===== config.mk =====
export PLATFORM = ihp-sg13g2
export DESIGN_NAME = carry_chain_sequencer
export DESIGN_NICKNAME = d
export VERILOG_FILES = /design/src/rtl/carry_seq_pkg.sv /design/src/rtl/nibble_carry_slice.sv /design/src/rtl/carry_chain_sequencer.sv
export SDC_FILE = /design/constraint.sdc
export NUM_CORES = 1
export LEC_CHECK = 0
export BUFFER_PORTS_ARGS = -buffer_cell sg13g2_buf_2
export CAP_MARGIN = 5
export CORE_MARGIN = 20
export CORE_UTILIZATION = 45
export DETAILED_ROUTE_END_ITERATION = 8
export GPL_TIMING_DRIVEN = 0
export PLACE_DENSITY = 0.68
export SLEW_MARGIN = 15
export SYNTH_ARGS = -nofsm -noshare
export SYNTH_HDL_FRONTEND = slang
export SYNTH_SLANG_ARGS = --single-unit

===== constraint.sdc =====
create_clock -name CLK -period 1.75 [get_ports CLK]
set_input_delay 0.35 -clock CLK [delete_from_list [all_inputs] [get_ports CLK]]
set_output_delay 0.35 -clock CLK [all_outputs]
set_load 0.02 [all_outputs]

===== src/rtl/carry_seq_pkg.sv =====
// Shared definitions for the nibble-serial carry-chain sequencer:
// FSM encoding, slice width and index-width helper.
package carry_seq_pkg;

    typedef enum logic [1:0] {
        IDLE = 2'd0,
        RUN  = 2'd1,
        DONE = 2'd2
    } seq_state_e;

    localparam int SLICE_W = 4;

    // A single-nibble build still needs a 1-bit index register.
    function automatic int idx_width(input int nibbles);
        return (nibbles > 1) ? $clog2(nibbles) : 1;
    endfunction

endpackage


===== src/rtl/nibble_carry_slice.sv =====
// Purely combinational 4-bit adder slice; the carry pins are tagged so the
// packer maps them onto the dedicated carry chain.
module nibble_carry_slice (
    (* delay = "30e-12" *)              input  logic [3:0] I_A,
    (* delay = "30e-12" *)              input  logic [3:0] I_B,
    (* carry = "C", delay = "30e-12" *) input  logic       CIN,
                                        output logic [3:0] S,
    (* carry = "C" *)                   output logic       COUT
);

    logic [4:0] total;

    assign total = {1'b0, I_A} + {1'b0, I_B} + {4'b0000, CIN};
    assign S     = total[3:0];
    assign COUT  = total[4];

endmodule


===== src/rtl/carry_chain_sequencer.sv =====
// WIDTH-bit adder that reuses one 4-bit carry slice, one nibble per cycle,
// LSB first, with the carry registered between passes.
module carry_chain_sequencer
    import carry_seq_pkg::*;
#(
    parameter int WIDTH = 16
) (
    input  logic             CLK,
    input  logic             RST_N,
    input  logic             IN_VALID,
    output logic             IN_READY,
    input  logic [WIDTH-1:0] A,
    input  logic [WIDTH-1:0] B,
    input  logic             CIN,
    output logic             OUT_VALID,
    input  logic             OUT_READY,
    output logic [WIDTH-1:0] SUM,
    output logic             COUT,
    output logic             BUSY
);

    localparam int NIBBLES = WIDTH / SLICE_W;
    localparam int IDX_W   = idx_width(NIBBLES);
    localparam logic [IDX_W-1:0] LAST_IDX = IDX_W'(NIBBLES - 1);

    if (((WIDTH % SLICE_W) != 0) || (WIDTH < SLICE_W)) begin : g_bad_width
        $error("carry_chain_sequencer: WIDTH must be a multiple of 4 and at least 4");
    end

    seq_state_e       state_q, state_d;
    logic [IDX_W-1:0] idx_q, idx_d;
    logic             carry_q, carry_d;
    logic [WIDTH-1:0] a_q, a_d;
    logic [WIDTH-1:0] b_q, b_d;
    logic [WIDTH-1:0] sum_q, sum_d;
    logic             cout_q, cout_d;
    logic             out_valid_q, out_valid_d;

    logic [SLICE_W-1:0] a_nib [NIBBLES];
    logic [SLICE_W-1:0] b_nib [NIBBLES];
    logic [SLICE_W-1:0] slice_s;
    logic               slice_c;

    for (genvar gi = 0; gi < NIBBLES; gi++) begin : g_nib
        assign a_nib[gi] = a_q[gi*SLICE_W +: SLICE_W];
        assign b_nib[gi] = b_q[gi*SLICE_W +: SLICE_W];
    end

    nibble_carry_slice u_slice (
        .I_A  (a_nib[idx_q]),
        .I_B  (b_nib[idx_q]),
        .CIN  (carry_q),
        .S    (slice_s),
        .COUT (slice_c)
    );

    always_comb begin
        state_d     = state_q;
        idx_d       = idx_q;
        carry_d     = carry_q;
        a_d         = a_q;
        b_d         = b_q;
        sum_d       = sum_q;
        cout_d      = cout_q;
        out_valid_d = out_valid_q;

        case (state_q)
            IDLE: begin
                if (IN_VALID) begin
                    a_d     = A;
                    b_d     = B;
                    carry_d = CIN;
                    idx_d   = '0;
                    state_d = RUN;
                end
            end
            RUN: begin
                for (int n = 0; n < NIBBLES; n++) begin
                    if (idx_q == IDX_W'(n)) begin
                        sum_d[n*SLICE_W +: SLICE_W] = slice_s;
                    end
                end
                carry_d = slice_c;
                idx_d   = idx_q + 1'b1;
                if (idx_q == LAST_IDX) begin
                    cout_d      = slice_c;
                    out_valid_d = 1'b1;
                    idx_d       = '0;
                    state_d     = DONE;
                end
            end
            DONE: begin
                // No accept on the handshake edge: IDLE must be visited first.
                if (OUT_READY) begin
                    out_valid_d = 1'b0;
                    state_d     = IDLE;
                end
            end
            default: begin
                state_d = IDLE;
            end
        endcase
    end

    always_ff @(posedge CLK or negedge RST_N) begin
        if (!RST_N) begin
            state_q     <= IDLE;
            idx_q       <= '0;
            carry_q     <= 1'b0;
            a_q         <= '0;
            b_q         <= '0;
            sum_q       <= '0;
            cout_q      <= 1'b0;
            out_valid_q <= 1'b0;
        end else begin
            state_q     <= state_d;
            idx_q       <= idx_d;
            carry_q     <= carry_d;
            a_q         <= a_d;
            b_q         <= b_d;
            sum_q       <= sum_d;
            cout_q      <= cout_d;
            out_valid_q <= out_valid_d;
        end
    end

    assign IN_READY  = (state_q == IDLE);
    assign BUSY      = (state_q != IDLE);
    assign OUT_VALID = out_valid_q;
    assign SUM       = sum_q;
    assign COUT      = cout_q;

endmodule


; After elaboration in Yosys (flattened, before gate mapping)
; Cells that the tools add are included.
[classes]
addsub = 3
n_shift = 0
n_mux = 18
n_bitwise = 1
mul = 0
n_lt_le_gt_ge = 1
n_div = 0
n_reduce_logical = 13
n_eq_ne = 8
[op_table]
columns = operator, n
row1 = binary-select mux 4 bit (select 2 bit), 2
row2 = two-way mux 4 bit, 4
row3 = AND reduction 2 bit, 6
row4 = two-way mux 2 bit, 5
row5 = equality test 2 bit (second input constant), 3
row6 = != test 2 bit (second input constant), 3
row7 = case mux 2 bit (3 select lines), 1
row8 = AND reduction 3 bit, 2
row9 = nonzero test 2 bit, 3
row10 = adder 4 x 4 -> 5 bit, 1
row11 = adder 5 x 1 -> 5 bit, 1
row12 = equality test 2 x 1 -> 1 bit (second input constant), 2
row13 = zero test 2 bit, 2
row14 = case mux 1 bit (2 select lines), 2
row15 = case mux 2 bit (2 select lines), 1
row16 = greater-or-equal comparator 3 bit (second input constant), 1
row17 = two-way mux 1 bit, 3
row18 = NOT 2 -> 3 bit, 1
row19 = adder 2 x 1 -> 2 bit (second input constant), 1
[totals]
latchBits = 0
n_memories = 0
in_bits = 37
regBits = 55
output_inout_bits = 20
romBits = 0
wordCells = 55
ramBits = 0

; Logic depth before layout (Yosys ltp)
[depth]
depth_word = 7
ltp_mapped = 8
mapped_depth_nobuf = 5

; Cells and area by module
; From an unflattened synthesis, not the netlist that was laid out.
[unflattened]
cells_unflattened = 168
hier_area_um2 = 4483.3
[modules_own_cells]
columns = module, cells_per_inst, seq_area_each_um2, area_each_um2, instances
row1 = carry_chain_sequencer, 147, 2694.4, 4240.2, 1
row2 = nibble_carry_slice, 21, 0.0, 243.1, 1

; Worst setup path after synthesis
; Ideal clock, no wire load.
[synth_path]
path_type = flip-flop to flip-flop
startpoint = register idx_q[0]
endpoint = register sum_q[11] (netlist: SUM[11])
setup_ns = 0.121
path_slack_ns = 0.432
arrival_ns = 1.197
path_stages_with_launch = 7
n_path_buf = 1
period_less_slack_ns = 1.318
required_ns = 1.629
path_cell_list = dfrbpq_1 buf_16 mux4_1 a22oi_1 a221oi_1 nor4_1 or3_1
[synth_via]
elab_chain_len = 6
word_cells_on_any_way = 11
classes_between = 2 x add/sub / 1 x eq/ne / 6 x mux / 1 x bitwise / 1 x reduce/logical
[synth_rtl]
columns = item, line
row1 = start: declaration, carry_chain_sequencer.sv:31  ; logic [IDX_W-1:0] idx_q, idx_d;
row2 = start signal: assignment, carry_chain_sequencer.sv:117  ; idx_q <= idx_d;
row3 = NOT 2 -> 3 bit (not written as such), "carry_chain_sequencer.sv:50, carry_chain_sequencer.sv:51"
row4 = binary-select mux 4 bit (select 2 bit) (on tied branches), "carry_chain_sequencer.sv:50, carry_chain_sequencer.sv:51"
row5 = two-way mux 4 bit (on tied branches) (2 in a row), "carry_chain_sequencer.sv:50, carry_chain_sequencer.sv:51"
row6 = adder 4 x 4 -> 5 bit, nibble_carry_slice.sv:13  ; assign total = {1'b0, I_A} + {1'b0, I_B} + {4'b0000, CIN};
row7 = adder 5 x 1 -> 5 bit, nibble_carry_slice.sv:13
row8 = end signal: assignment, carry_chain_sequencer.sv:121  ; sum_q <= sum_d;
row9 = end: declaration, carry_chain_sequencer.sv:35  ; logic [WIDTH-1:0] sum_q, sum_d;
; Parallel ways exist; a longest one is shown, timed or not. The select of a mux whose other input is x is not followed.
; A chain may end at the register's enable or synchronous reset.

; Worst setup path after layout
[layout_path]
startpoint = register idx_q[1]
endpoint = register sum_q[11] (netlist: SUM[11])
; The elaborated chain is that of the path after synthesis.

==> impl_metrics.toml <==
[sta]
maxSlewHeadroom = 0.810
hold_violations = 0
drv_slew = 0
timing.hold.ws_ps = 302
period_minus_slack_ps = 1640
finalCritPeriodShare = 0.936
worst_pin_slew_ps = 476
fin_tns_setup_ps = 0
fmax_mhz = 610
setup_viol = 0
rsz0062_at_grt = "false"
drv_fanout = 0
final.setup_skew_ps = 6.08

[critical_path]
crit_fanout = 8
reg2reg_from = "idx_q[1]"
r2r-end = "SUM[11]"
critPathRequiredTime_ps = 1870
reg2reg_depth = 8
crit_chain = "buf_8 > mux4_1 > buf_2 > buf_1 > a22oi_1 > a221oi_1 > nor4_1 > or3_1"
cpPeakStageDelay_ps = 350
worst-setup-path-type = "register to register"
start_kind = "register"
critical_path_arrival_ps = 1760
rrSetupSlack_ps = 110
path_buf_inv = 3
path_delay_family = "compound AO/OA/AOI/OAI gates"
critPathSlowestCell = "a221oi_1"
end_kind = "register"

[floorplanning]
rows = 26
initial_core_util = 0.481
die_w_microns = 145
die_y_microns = 145
core_sq_mm = 0.0102
n_tap_cell = 0
io_pins = 57
design.die.area_sq_mm = 0.0209

[min_path]
holdPathEnd = "a_q[14]"
hp-start = "A[14]"
hold_path.class = "input pin to register"
min_delay_path_depth = 2

[flow_run]
cap_violations = 0

[routing]
drc_errors = 0
vias = 1906
drtIter0Drc = 80
wirelength_microns = 8820
wl_per_cell_microns = 29.3
firstDrtPassIters = 4
via_per_inst = 6.33
drtAntennaViolNets = 0

[finish]
synthToLayoutAreaGrowth_pct = 15.1
stdcell_count = 301
diodes = 0
fill_cells = 556
layout.nets = 339
drive_above_1_share = 0.229

[synthesis]
seq_area_frac_synth = 0.547
syn_area_sq_mm = 0.00492
syn_avg_cell_area_sq_um = 22.3
synth_cells = 221
ys_ff_latch = 55
synth_ff_type = "dfrbpq_1"
yosysWarnings = 1
synth_nets = 258
yosysUniqueCellTypes = 26

[clock_tree]
root_buffer = "buf_4"
htree_levels = 3
clockBufferDepth = 2
postCtsSetupBuffers = 0
cts_buffers = 9
clk_pin_slew_worst_paths_ps = 50
cts_sinks = 55
insertion_delay_ps = 230
cts_hold_buf = 0
cts_tree = "built"
cts_resized = 0

[outcome]
status = "finished clean"

[grt]
grt_max_degree = 9
grt_pass1_vias = 2094
grt_overflow_total = 0
grt_pass1_wl_microns = 13600
track_usage = 0.0583
antenna_found_initial = 0

[placement]
gp_congestion = 0.515
dp.cells = 291
io_buffers = 56
hpwlAfterDp_microns = 7000
## synthesized netlist by cell type (all sizes together), types with 4 or more instances
library cell | number | area [sq um]
dfrbpq | 55 | 2690
mux2 | 44 | 798
nand2 | 15 | 109
buf | 11 | 138
o21ai | 10 | 90.7
inv | 9 | 49.0
nor2 | 9 | 65.3
mux4 | 8 | 305
a221oi | 7 | 102
xnor2 | 7 | 102
a21oi | 6 | 54.4
nor3 | 6 | 54.4
nor4 | 5 | 54.4
or2 | 5 | 45.4
a21o | 4 | 50.8
nor2b | 4 | 36.3
or3 | 4 | 50.8
## area by class of cell
| cell class | instances | area, sq um | share of cell area |
|---|---|---|---|
| sequential | 55 | 2690 | 0.475 |
| multi-input combinational | 146 | 2040 | 0.360 |
| timing repair buffer | 70 | 610 | 0.108 |
| buffer | 11 | 138 | 0.0243 |
| clock buffer | 9 | 131 | 0.0230 |
| inverter | 9 | 49.0 | 0.00864 |
| clock inverter | 1 | 5.44 | 0.000960 |
## flip-flops by register name (all words and copies together), names as in the netlist
name       cells
SUM           16
a_q           16
b_q           16
idx_q          2
state_q        2
COUT           1
OUT_VALID      1
carry_q        1
## routing by layer
layer,wire length [microns],global-route usage
Metal3,4410,0.102
Metal4,43,0
Metal5,0,0
Metal2,4360,0.134
## kinds of logic (layout without fill, tap and decap cells)
family	Yosys count	after routing	share of synthesized area
buffers and inverters	20	100	0.0380
XOR/XNOR	8	8	0.0236
flip-flops	55	55	0.547
multiplexers	52	52	0.224
AND/OR/NAND/NOR	56	56	0.0999
AO/OA/AOI/OAI	30	30	0.0671
## worst reg2reg max path, stage by stage (launching register included)
cell and delay [ps]:
dfrbpq_1 190, buf_8 90, mux4_1 200, buf_2 80, buf_1 160, a22oi_1 150, a221oi_1 350, nor4_1 140
or3_1 160
## layout by cell type (no fill, tap or decap), drive strengths merged, types with 6 or more instances in the layout
cell type,Yosys,routed
a21oi,6,6
dfrbpq,55,55
nor2,9,9
xnor2,7,7
nor3,6,6
nand2,15,15
inv,9,10
buf,11,90
o21ai,10,10
mux4,8,8
mux2,44,44
a221oi,7,7
## per-stage QoR
step	util	instance area, sq um	setup WS (ps)
6_report	0.554	5670	111
5_1_grt	0.554	5670	12.5
4_1_cts	0.554	5670	135
3_5_place_dp	0.540	5530	153
3_3_place_gp	0.530	5430	247
2_1_floorplan	-	4920	432
## worst max-delay path by stage
stage          startpoint      end  cells past startpoint
2_1_floorplan    idx_q[0]  SUM[11]                      6
3_3_place_gp     idx_q[0]  SUM[11]                      6
3_5_place_dp     idx_q[1]   SUM[3]                      8
4_1_cts          idx_q[1]   SUM[3]                      8
5_1_grt          idx_q[1]  SUM[11]                      8
6_report         idx_q[1]  SUM[11]                      8
Power is not shown: default switching activity piles up to over one toggle a cycle in this logic, so the estimate is an artifact.
